<file path="src/rtl/tmds_encoder.sv">
// -----------------------------------------------------------------------------
// tmds_encoder
//
// Purpose
//   One channel of a DVI/HDMI TMDS 8b/10b encoder. It sits right after the VGA
//   timing generator and produces one DC-balanced 10-bit symbol per pixel clock
//   for the serializer. The blue instance carries {vsync,hsync} on c1/c0; the
//   red and green instances tie c1/c0 low.
//
//   Two register stages, fixed latency:
//     stage 1 : transition-minimised word q_m[8:0], de, {c1,c0}
//     stage 2 : tmds_out and the running disparity counter cnt
//   Inputs sampled at edge N are registered into tmds_out at edge N+1, so they
//   are on the output when edge N+2 samples it.
//
// Parameters
//   CTRL_RST  control code {c1,c0} whose symbol is driven during and after reset
//
// Ports
//   clk       in   1   pixel clock, the only clock
//   rst       in   1   synchronous, active-low reset
//   data_in   in   8   pixel component, used when de=1
//   de        in   1   1 = video period, 0 = control period
//   c0        in   1   control bit 0, used when de=0
//   c1        in   1   control bit 1, used when de=0
//   tmds_out  out  10  encoded symbol, bit 0 transmitted first
//   disp_dbg  out  5   (only with TMDS_DISP_DBG_EN) registered signed cnt
//
// Configuration
//   TMDS_DISP_DBG_EN : when defined, adds the disp_dbg port exposing the running
//                      disparity. Encoding is identical either way.
// -----------------------------------------------------------------------------
module tmds_encoder #(
  parameter logic [1:0] CTRL_RST = 2'b00
) (
  input  logic              clk,
  input  logic              rst,
  input  logic [7:0]        data_in,
  input  logic              de,
  input  logic              c0,
  input  logic              c1,
  output logic [9:0]        tmds_out
`ifdef TMDS_DISP_DBG_EN
  ,
  output logic signed [4:0] disp_dbg
`endif
);

  // Control-period symbols, indexed by {c1,c0}.
  localparam logic [9:0] CTRL_SYM_00 = 10'b1101010100;
  localparam logic [9:0] CTRL_SYM_01 = 10'b0010101011;
  localparam logic [9:0] CTRL_SYM_10 = 10'b0101010100;
  localparam logic [9:0] CTRL_SYM_11 = 10'b1010101011;

  // ---------------------------------------------------------------------------
  // Helper functions
  // ---------------------------------------------------------------------------
  function automatic logic [9:0] ctrl_symbol(input logic [1:0] code);
    logic [9:0] sym;
    case (code)
      2'b00:   sym = CTRL_SYM_00;
      2'b01:   sym = CTRL_SYM_01;
      2'b10:   sym = CTRL_SYM_10;
      default: sym = CTRL_SYM_11;
    endcase
    return sym;
  endfunction

  function automatic logic [3:0] popcount8(input logic [7:0] v);
    logic [3:0] sum;
    sum = 4'd0;
    for (int i = 0; i < 8; i++) begin
      sum = sum + {3'b000, v[i]};
    end
    return sum;
  endfunction

  // Transition-minimising chain. XNOR is chosen when the byte is ones-heavy
  // (or exactly balanced with a 0 in bit 0); q_m[8]=1 marks the XOR path so
  // the receiver knows which chain to undo.
  function automatic logic [8:0] build_qm(input logic [7:0] d);
    logic [8:0] q;
    logic [3:0] n1;
    logic       use_xnor;
    n1       = popcount8(d);
    use_xnor = (n1 > 4'd4) || ((n1 == 4'd4) && !d[0]);
    q        = '0;
    q[0]     = d[0];
    for (int i = 1; i < 8; i++) begin
      q[i] = use_xnor ? ~(q[i-1] ^ d[i]) : (q[i-1] ^ d[i]);
    end
    q[8] = ~use_xnor;
    return q;
  endfunction

  // ---------------------------------------------------------------------------
  // Stage 1: q_m, de and control code
  // ---------------------------------------------------------------------------
  logic [8:0] qm_d,   qm_q;
  logic       de1_d,  de1_q;
  logic [1:0] ctrl_d, ctrl_q;

  always_comb begin
    qm_d   = build_qm(data_in);
    de1_d  = de;
    ctrl_d = {c1, c0};
  end

  always_ff @(posedge clk) begin
    if (!rst) begin
      qm_q   <= '0;
      de1_q  <= 1'b0;
      // Holding the reset control code here keeps the reset symbol on the
      // output for the first cycle after reset is released.
      ctrl_q <= CTRL_RST;
    end else begin
      qm_q   <= qm_d;
      de1_q  <= de1_d;
      ctrl_q <= ctrl_d;
    end
  end

  // ---------------------------------------------------------------------------
  // Stage 2: DC balancing and output register
  // ---------------------------------------------------------------------------
  // cnt is 5-bit two's complement and never leaves [-10,+10]. The per-symbol
  // update is formed in 6 bits so intermediate terms cannot wrap, then
  // truncated back to 5 bits.
  logic [3:0]        n1q;
  logic signed [5:0] bal;        // ones minus zeros in q_m[7:0]
  logic signed [5:0] cnt_ext;
  logic signed [5:0] delta;
  logic signed [5:0] cnt_sum;
  logic              qm8;
  logic              cnt_pos;
  logic              cnt_neg;
  logic              bal_pos;
  logic              bal_neg;

  logic [9:0]        tmds_d, tmds_q;
  logic signed [4:0] cnt_d,  cnt_q;

  always_comb begin
    n1q     = popcount8(qm_q[7:0]);
    bal     = $signed({1'b0, n1q, 1'b0}) - 6'sd8;
    cnt_ext = {cnt_q[4], cnt_q};
    qm8     = qm_q[8];
    cnt_neg = cnt_q[4];
    cnt_pos = !cnt_q[4] && (cnt_q != 5'sd0);
    bal_neg = bal[5];
    bal_pos = !bal[5] && (bal != 6'sd0);

    tmds_d  = ctrl_symbol(ctrl_q);
    delta   = 6'sd0;
    cnt_sum = 6'sd0;
    cnt_d   = 5'sd0;

    if (de1_q) begin
      if ((cnt_q == 5'sd0) || (bal == 6'sd0)) begin
        // No history to correct, or the word is already balanced: invert
        // only to keep q_m[8] and the inversion flag complementary.
        tmds_d = {~qm8, qm8, (qm8 ? qm_q[7:0] : ~qm_q[7:0])};
        delta  = qm8 ? bal : (6'sd0 - bal);
      end else if ((cnt_pos && bal_pos) || (cnt_neg && bal_neg)) begin
        // Word would push disparity further the same way: send it inverted.
        tmds_d = {1'b1, qm8, ~qm_q[7:0]};
        delta  = (qm8 ? 6'sd2 : 6'sd0) - bal;
      end else begin
        tmds_d = {1'b0, qm8, qm_q[7:0]};
        delta  = bal - (qm8 ? 6'sd0 : 6'sd2);
      end
      cnt_sum = cnt_ext + delta;
      cnt_d   = cnt_sum[4:0];
    end
  end

  always_ff @(posedge clk) begin
    if (!rst) begin
      tmds_q <= ctrl_symbol(CTRL_RST);
      cnt_q  <= 5'sd0;
    end else begin
      tmds_q <= tmds_d;
      cnt_q  <= cnt_d;
    end
  end

  assign tmds_out = tmds_q;

`ifdef TMDS_DISP_DBG_EN
  assign disp_dbg = cnt_q;
`endif

endmodule

</file>
<file path="config.mk">
export PLATFORM = asap7
export DESIGN_NAME = tmds_encoder
export DESIGN_NICKNAME = d
export VERILOG_FILES = /design/src/rtl/tmds_encoder.sv
export SDC_FILE = /design/constraint.sdc
export NUM_CORES = 1
export LEC_CHECK = 0
export BUFFER_PORTS_ARGS = -buffer_cell BUFx2_ASAP7_75t_R
export CORE_MARGIN = 1
export CORE_UTILIZATION = 30
export CORNER = BC
export DETAILED_ROUTE_END_ITERATION = 10
export PLACE_DENSITY = 0.46
export SLEW_MARGIN = 15
export SYNTH_ARGS = -nofsm -noshare
export SYNTH_HDL_FRONTEND = slang
export SYNTH_SLANG_ARGS = --single-unit
</file>
<file path="constraint.sdc">
# times in ps, capacitances in fF
create_clock -name clk -period 440 [get_ports clk]
set_input_delay 66 -clock clk [delete_from_list [all_inputs] [get_ports clk]]
set_output_delay 66 -clock clk [all_outputs]
set_load 2 [all_outputs]
</file>
==> results of run 1 <==
synth_stat cells, types with 2 or more instances:
cell	n
DFFHQNx1	26
FAx1	10
INVx1	37
OR3x1	3
NOR2x1	4
OA211x2	2
OR3x2	2
AND4x2	2
INVx3	2
OA21x2	9
BUFx6f	4
AND2x2	16
BUFx2	3
XNOR2x1	4
XOR2x2	6
AND4x1	3
MAJx2	2
OAI21x1	7
AND3x1	3
XNOR2x2	22
NAND3x1	2
NAND2x1	7
AO21x1	6
final cells by class:
type,instances,area (um^2)
fill,403,51.7
multi-input combinational,118,15.2
sequential,26,7.58
timing repair buffer,40,3.24
tap,66,1.92
inverter,40,1.87
clock buffer,3,0.219
clock inverter,1,0.0729
metrics by stage:
step | setup TNS (ps) | setup WS (ps) | cells | hold slack, ps | util, %
2_1_floorplan | 0 | 2.85 | 191 | 49.1 | -
3_3_place_gp | -12.4 | -12.4 | 281 | 53.8 | 35.5
3_5_place_dp | -16.2 | -16.2 | 281 | 53.1 | 35.5
4_1_cts | 0 | 1.96 | 290 | 34.9 | 36.3
5_1_grt | -9.00 | -9.00 | 294 | 33.9 | 36.8
6_report | 0 | 5.78 | 294 | 36.0 | 36.8
sequential cells by signal, indices dropped and copies added, names as in the netlist:
signal,cells
de1_q,1
ctrl_q,2
tmds_out,10
cnt_q,4
qm_q,9
routing by layer:
metal	wire [um]	GRT usage (%)	vias up	part of all wire, %
M6	0	0	0	0
M1	-	-	631	-
M2	145	8.23	724	41
M3	165	6.86	43	47
M5	11	1.52	0	3.1
M7	0	0	-	0
M4	27	1.49	9	7.7
cell families after synthesis:
family          after synthesis  synth area share [%]
compound gates               28                  12.7
xor+xnor                     32                  20.4
fa+ha+maj                    12                  9.06
buf+inv                      47                  10.5
flops                        26                  29.8
simple gates                 46                  17.5
worst paths after layout:
path                            startpoint          end  slack [ps]
worst max-delay path               qm_q[1]     cnt_q[3]           6
worst max register to register     qm_q[1]     cnt_q[3]           6
worst min-delay path                    c1    ctrl_q[1]          36
worst min register to register     qm_q[8]  tmds_out[8]          55
repair_timing:
action / in CTS / in global routing
hold buffers: 0 / 0
pin swaps: 4 / 6
endpoints found under the setup margin: 1 / 1
setup buffers: 5 / 4
==> results.py, run 1 <==
metrics = {
    "sta": {
        "max_freq_mhz": 2300,
        "finalCriticalPeriod_ps": 434,
        "skew_ps": 4.13,
        "rsz0062_at_grt": "true",
        "worst_pin_slew_ps": 77.4,
        "setup_viol_count_final": 0,
        "slew_viol_final": 0,
        "slew-limit-headroom_pct": 75.8,
        "timing.final.crit_share_pct": 98.7,
        "hold_viol_final": 0,
    },
    "synthesis": {
        "synth.cell_area_um2": 25.4,
        "syn_nets": 214,
        "yosysTopAreaCell": "DFFHQNx1",
        "async_flop_share_pct": 0,
        "synth_cell_types": 32,
        "ys_warn_count": 1,
        "synth_top_area_share_pct": 29.8,
        "ys_seq_area_share_pct": 29.8,
        "dominantRegCellSynth": "DFFHQNx1",
        "yosys-top-cells-area": "DFFHQNx1 (30%), XNOR2x2 (14%), FAx1 (8.0%)",
        "syn_inst": 191,
        "synth_seq_cells": 26,
        "synth.avg_cell_area_um2": 0.133,
    },
    "routing": {
        "drc": 0,
        "drtAntennaViolNets": 0,
        "vias_per_cell": 4.79,
        "detail_route.wl_per_cell_um": 1.19,
        "drt_iter0_markers": 19,
        "wl_um": 350,
        "drt-pass1-iter-count": 3,
        "num_vias": 1407,
    },
    "place": {
        "placed_area_um2": 29.0,
        "post-dp-hpwl_um": 300,
        "place.gp.congestion": 0.549,
        "port_buffers": 22,
    },
    "outcome": {
        "status": "finished, final reports clean",
    },
    "final_layout": {
        "layout-drive-gt1-share_pct": 49.6,
        "final_common_cell": "INVx1",
        "syn2layout_area_growth_pct": 18.3,
        "final_cell_area_um2": 30.1,
        "antennaDiodeCount": 0,
        "final_cell_mix": "INVx1 (37), DFFHQNx1 (26), BUFx2 (25)",
        "nets": 252,
    },
    "setup_path": {
        "path_cells": "FAx1 -> INVx1 -> FAx1 -> INVx1 -> FAx1 -> INVx1 -> FAx1 -> BUFx3 -> AND4x1 -> OR3x2 -> OR3x1 -> OA211x2 -> XNOR2x1 -> FAx1 -> XOR2x2 -> XNOR2x1 -> AND2x4",
        "crit_slowest_cell": "DFFHQNx1",
        "crit_path_max_fanout": 4,
        "worstPathRequired_ps": 470,
        "cp_common_cell": "FAx1",
        "critical_path_class": "register to register",
        "end_kind": "register",
        "worst_setup_path_start_kind": "register",
        "cp.buffers_inverters": 4,
        "cp.depth": 17,
        "cp.arrival_ps": 465,
        "r2r_cells": 17,
        "cpPeakStageDelay_ps": 49,
        "crit_family": "adder cells",
    },
    "clock_network": {
        "cts.sinks": 26,
        "cts_buffer_depth": 2,
        "cts-buffers-inserted": 3,
        "clk_latency_ps": 38,
        "cts.clk_slew.worst_paths_ps": 34,
        "cts_tree": "built",
        "htreeDepth": 1,
        "cts_resized": 0,
        "root_buffer": "BUFx2",
    },
    "floorplan": {
        "io_pins": 23,
        "rows": 33,
        "start_util_pct": 31.1,
        "core_um2": 81.8,
        "die_area_um2": 126,
        "dieHeight_um": 11.2,
        "die_w_um": 11.2,
    },
    "grt": {
        "grt_pass1_vias": 1417,
        "overflow": 0,
        "grtUsageTotal_pct": 3.69,
        "grt_pass1_wl_um": 597,
        "grt_max_degree": 16,
    },
    "flow_run": {
        "drv_cap": 0,
    },
    "min_path": {
        "hp-class": "input port to register",
        "hold_path_depth": 2,
    },
}
Power of run 1 is not shown: default switching activity piles up to over one toggle a cycle in this logic, so the estimate is an artifact.
==> inputs of run 2 (changes only) <==
--- a/config.mk
+++ b/config.mk
@@ -10,7 +10,9 @@
 export CORE_UTILIZATION = 30
 export CORNER = BC
 export DETAILED_ROUTE_END_ITERATION = 10
+export GPL_TIMING_DRIVEN = 0
 export PLACE_DENSITY = 0.46
+export RECOVER_POWER = 50
 export SLEW_MARGIN = 15
 export SYNTH_ARGS = -nofsm -noshare
 export SYNTH_HDL_FRONTEND = slang
==> run 2 against run 1 <==
Die area did not move. Register-to-register slack lost 2 ps. Clock-buffer cell count unchanged. Final cell count unchanged. Global-route usage up 0.14 points. First-iteration DRC count rose by 11%. Cell area up 0.53%. Setup slack got worse by 2.4 ps. Routed wire length down 0.57%. Hold slack got worse by 0.39 ps. Core utilization is 0.20 points higher. Via count decreased by 0.92%. Highest routed layer unchanged.
==> results.py, run 2 (synthesis results as in run 1) <==
metrics = {
    "place": {
        "place.gp.congestion": 0.548,
        "port_buffers": 22,
        "post-dp-hpwl_um": 290,
        "placed_area_um2": 29.0,
    },
    "floorplan": {
        "core_um2": 81.8,
        "die_area_um2": 126,
        "dieHeight_um": 11.2,
        "start_util_pct": 31.1,
        "io_pins": 23,
        "rows": 33,
        "die_w_um": 11.2,
    },
    "sta": {
        "setup_viol_count_final": 0,
        "timing.final.crit_share_pct": 99.2,
        "hold_viol_final": 0,
        "slew-limit-headroom_pct": 80.0,
        "max_freq_mhz": 2290,
        "rsz0062_at_grt": "true",
        "slew_viol_final": 0,
        "worst_pin_slew_ps": 64.0,
        "skew_ps": 4.00,
        "finalCriticalPeriod_ps": 437,
    },
    "clock_network": {
        "htreeDepth": 1,
        "cts_buffer_depth": 2,
        "cts.sinks": 26,
        "cts-buffers-inserted": 3,
        "cts_tree": "built",
        "ctsHoldBuffers": 0,
        "clk_latency_ps": 38,
        "root_buffer": "BUFx2",
        "cts.clk_slew.worst_paths_ps": 34,
    },
    "final_layout": {
        "antennaDiodeCount": 0,
        "largest_reg_flops": 10,
        "final_util_pct": 37.0,
        "syn2layout_area_growth_pct": 18.9,
        "layout-drive-gt1-share_pct": 49.6,
        "final_cell_area_um2": 30.2,
        "final_cell_mix": "INVx1 (37), BUFx2 (28), DFFHQNx1 (26)",
        "nets": 252,
        "final_common_cell": "INVx1",
    },
    "grt": {
        "grt_max_degree": 16,
        "grt_pass1_wl_um": 620,
        "grtUsageTotal_pct": 3.83,
        "grt_pass1_vias": 1487,
        "overflow": 0,
    },
    "setup_path": {
        "regToRegStartpoint": "qm_q[1]",
        "cp.arrival_ps": 470,
        "critical_path_class": "register to register",
        "worstPathRequired_ps": 473,
        "worst_setup_path_start_kind": "register",
        "end_kind": "register",
        "cp-startpoint": "qm_q[1]",
        "crit_path_max_fanout": 4,
    },
    "min_path": {
        "hp-start": "c0",
        "hp-class": "input port to register",
    },
    "routing": {
        "wl_um": 348,
        "detail_route.wl_per_cell_um": 1.18,
        "drtAntennaViolNets": 0,
        "drt-pass1-iter-count": 3,
        "vias_per_cell": 4.74,
        "drt_iter0_markers": 21,
        "drc": 0,
        "num_vias": 1394,
    },
    "flow_run": {
        "drv_cap": 0,
    },
    "outcome": {
        "status": "finished, final reports clean",
    },
}
[run 2: changes by cell type in the layout (fill, tap and decap cells not counted)]
cell    change
BUFx6f      +2
BUFx3       -6
BUFx2       +3
BUFx8       +1
[run 2: worst max-delay path, stage by stage (launching register included)]
cell and delay [ps]:
DFFHQNx1 49, FAx1 38, INVx1 13, FAx1 32, INVx1 12, FAx1 17, INVx1 14, FAx1 41
BUFx8 24, INVx3 6, OA31x2 24, XNOR2x1 11, OR3x1 21, OA211x2 27, XNOR2x1 20, FAx1 19
XOR2x2 30, XNOR2x1 16, AND2x4 15
[run 2: layout make-up]
type	instances	area (um^2)
plain buffers	7	0.831
clock buffers	3	0.219
clock inverters	1	0.0729
fillers	400	51.6
inverters	40	1.87
multi-input cells	118	15.2
flip-flops and latches	26	7.58
well taps	66	1.92
repair buffers	33	2.57
[run 2: timing repair]
action,4_1_cts,5_1_grt
resized for setup,1,0
pin swaps,7,3
endpoints found under the setup margin,1,1
hold endpoints to repair,0,0
setup buffers,10,1
[run 2: final timing paths]
check | end | slack, ps | cells past startpoint
min | ctrl_q[0] | 36 | 2
max reg2reg | cnt_q[3] | 3 | 18
max | cnt_q[3] | 3 | 18
min reg2reg | tmds_out[8] | 54 | 2
[run 2: per-layer routing]
metal  part of all wire [%]  up-vias  track usage, %  wire, um
M5                      3.4        0            1.65        12
M6                        0        0               0         0
M7                        0        -               0         0
M3                       47       34            7.38       162
M1                        -      629               -         -
M4                      6.9       10            1.40        24
M2                       43      721            8.30       148
[run 2: through the flow]
step	setup slack [ps]	hold slack, ps	setup TNS (ps)	cells
final	3.43	35.6	0	294
after global routing	-17.2	33.2	-17.2	294
after CTS	2.14	34.8	0	293
after detailed placement	-15.6	52.4	-31.4	279
after global placement	-17.8	52.5	-27.1	279
after floorplan	2.85	49.1	0	191
Power of run 2 is left out for the same reason.
==> inputs of run 3 (changes only) <==
--- a/config.mk
+++ b/config.mk
@@ -5,7 +5,7 @@
 export SDC_FILE = /design/constraint.sdc
 export NUM_CORES = 1
 export LEC_CHECK = 0
-export BUFFER_PORTS_ARGS = -buffer_cell BUFx2_ASAP7_75t_R
+export BUFFER_PORTS_ARGS = -buffer_cell BUFx4_ASAP7_75t_R
 export CORE_MARGIN = 1
 export CORE_UTILIZATION = 30
 export CORNER = BC
==> run 3 against run 2 <==
The run now ends with negative setup slack unresolved. Highest routed layer unchanged. Setup slack got worse by 4.4 ps. Via count grew 1.5%. Sequential cell count is the same. Critical path type unchanged. Final cell count down 1.0%. Maximum frequency fell by 0.99%.
==> results.py, run 3 (synthesis results as in run 1) <==
metrics = {
    "floorplan": {
        "io_pins": 23,
        "dieHeight_um": 11.2,
        "die_w_um": 11.2,
        "core_um2": 81.8,
        "start_util_pct": 31.1,
        "die_area_um2": 126,
        "rows": 33,
    },
    "sta": {
        "finalCriticalPeriod_ps": 441,
        "rsz0062_at_grt": "true",
        "hold_viol_final": 0,
        "slew-limit-headroom_pct": 80.2,
        "worst_pin_slew_ps": 63.2,
        "timing.final.crit_share_pct": 100,
        "skew_ps": 3.56,
        "slew_viol_final": 0,
        "fin_ws_ps": -0.952,
        "max_freq_mhz": 2270,
        "setup_viol_count_final": 1,
    },
    "final_layout": {
        "layout-drive-gt1-share_pct": 48.9,
        "final_util_pct": 37.4,
        "syn2layout_area_growth_pct": 20.4,
        "num-fill-cells": 399,
        "final_common_cell": "INVx1",
        "nets": 249,
        "antennaDiodeCount": 0,
        "largest_reg_flops": 10,
        "final_cell_mix": "INVx1 (37), DFFHQNx1 (26), XNOR2x2 (22), BUFx4 (22), AND2x2 (16)",
    },
    "clock_network": {
        "ctsHoldBuffers": 0,
        "clk_latency_ps": 38,
        "cts_buffer_depth": 2,
        "cts-buffers-inserted": 3,
        "htreeDepth": 1,
        "cts.clk_slew.worst_paths_ps": 35,
        "cts.sinks": 26,
        "cts_tree": "built",
        "root_buffer": "BUFx2",
    },
    "routing": {
        "drt-pass1-iter-count": 2,
        "num_vias": 1415,
        "wl_um": 347,
        "vias_per_cell": 4.86,
        "drtAntennaViolNets": 0,
        "drc": 0,
        "drt_iter0_markers": 18,
        "detail_route.wl_per_cell_um": 1.19,
    },
    "grt": {
        "grt_pass1_vias": 1452,
        "overflow": 0,
        "grt_pass1_wl_um": 621,
        "grt_max_degree": 16,
        "grtUsageTotal_pct": 3.81,
    },
    "setup_path": {
        "worst_setup_path_start_kind": "register",
        "end_kind": "register",
        "regToRegStartpoint": "qm_q[0]",
        "r2r_cells": 17,
        "worstPathRequired_ps": 474,
        "crit_path_max_fanout": 4,
        "r2r_setup_slack_ps": -1,
        "critical_path_class": "register to register",
        "reg2reg_to": "cnt_q[3]",
        "cp.arrival_ps": 475,
    },
    "min_path": {
        "min_to": "ctrl_q[0]",
        "hp-class": "input port to register",
        "hold_path_depth": 2,
        "hp-start": "c0",
    },
    "outcome": {
        "status": "finished with violations",
        "violations": "negative setup slack",
    },
    "place": {
        "port_buffers": 22,
        "place.gp.congestion": 0.562,
        "post-dp-hpwl_um": 296,
    },
    "flow_run": {
        "drv_cap": 0,
    },
}
run 3: worst max-delay path, stage by stage, from the launching register on:
cell	delay (ps)
DFFHQNx1	49
FAx1	39
INVx1	14
FAx1	32
INVx1	12
FAx1	16
INVx1	12
FAx1	43
BUFx8	24
AND4x1	14
OR3x2	29
OR3x1	20
OA211x2	27
XNOR2x1	21
FAx1	20
XOR2x2	30
XNOR2x1	16
AND2x4	15
run 3: what timing repair did:
| action | 4_1_cts | 5_1_grt |
|---|---|---|
| pin swaps | 8 | 0 |
| setup buffers | 8 | 0 |
| hold endpoints to repair | 0 | 0 |
| resized for setup | 1 | 0 |
| setup endpoints to repair | 1 | 1 |
run 3: layout make-up:
type                       count  area, um^2  area share [%]
buffer                         7       0.831            2.71
clock buffer                   3       0.219           0.714
clock inverter                 1      0.0729           0.238
inverter                      40        1.87            6.10
multi-input combinational    118        15.2            49.6
sequential                    26        7.58            24.8
tap                           66        1.92            6.29
timing repair buffer          30        2.95            9.62
run 3: worst max path at each step:
stage	from	end	slack [ps]	cells after the start
4_1_cts	qm_q[0]	cnt_q[3]	-0.6	17
3_5_place_dp	qm_q[1]	cnt_q[3]	-18	18
6_report	qm_q[0]	cnt_q[3]	-1	17
5_1_grt	qm_q[0]	cnt_q[3]	-19	17
2_1_floorplan	qm_q[1]	cnt_q[3]	3	18
3_3_place_gp	qm_q[1]	cnt_q[3]	-19	18
run 3: routing by layer:
metal  up-vias  global-route usage [%]  routed length (um)
M1         623                       -                   -
M2         742                    8.56                 150
M3          41                    7.26                 163
M4           9                    1.33                  23
M5           0                    1.45                   9
M6           0                       0                   0
M7           -                       0                   0
run 3: per-stage QoR:
stage,cells,hold slack (ps),area (um^2),worst slack (ps),setup TNS (ps)
2_1_floorplan,191,49.1,25.4,2.85,0
3_3_place_gp,279,52.5,29.6,-18.8,-34.0
3_5_place_dp,279,52.4,29.6,-18.1,-50.2
4_1_cts,291,40.7,30.6,-0.636,-0.636
5_1_grt,291,38.6,30.6,-18.6,-18.6
6_report,291,41.3,30.6,-0.952,-0.952
Power of run 3 is left out for the same reason.
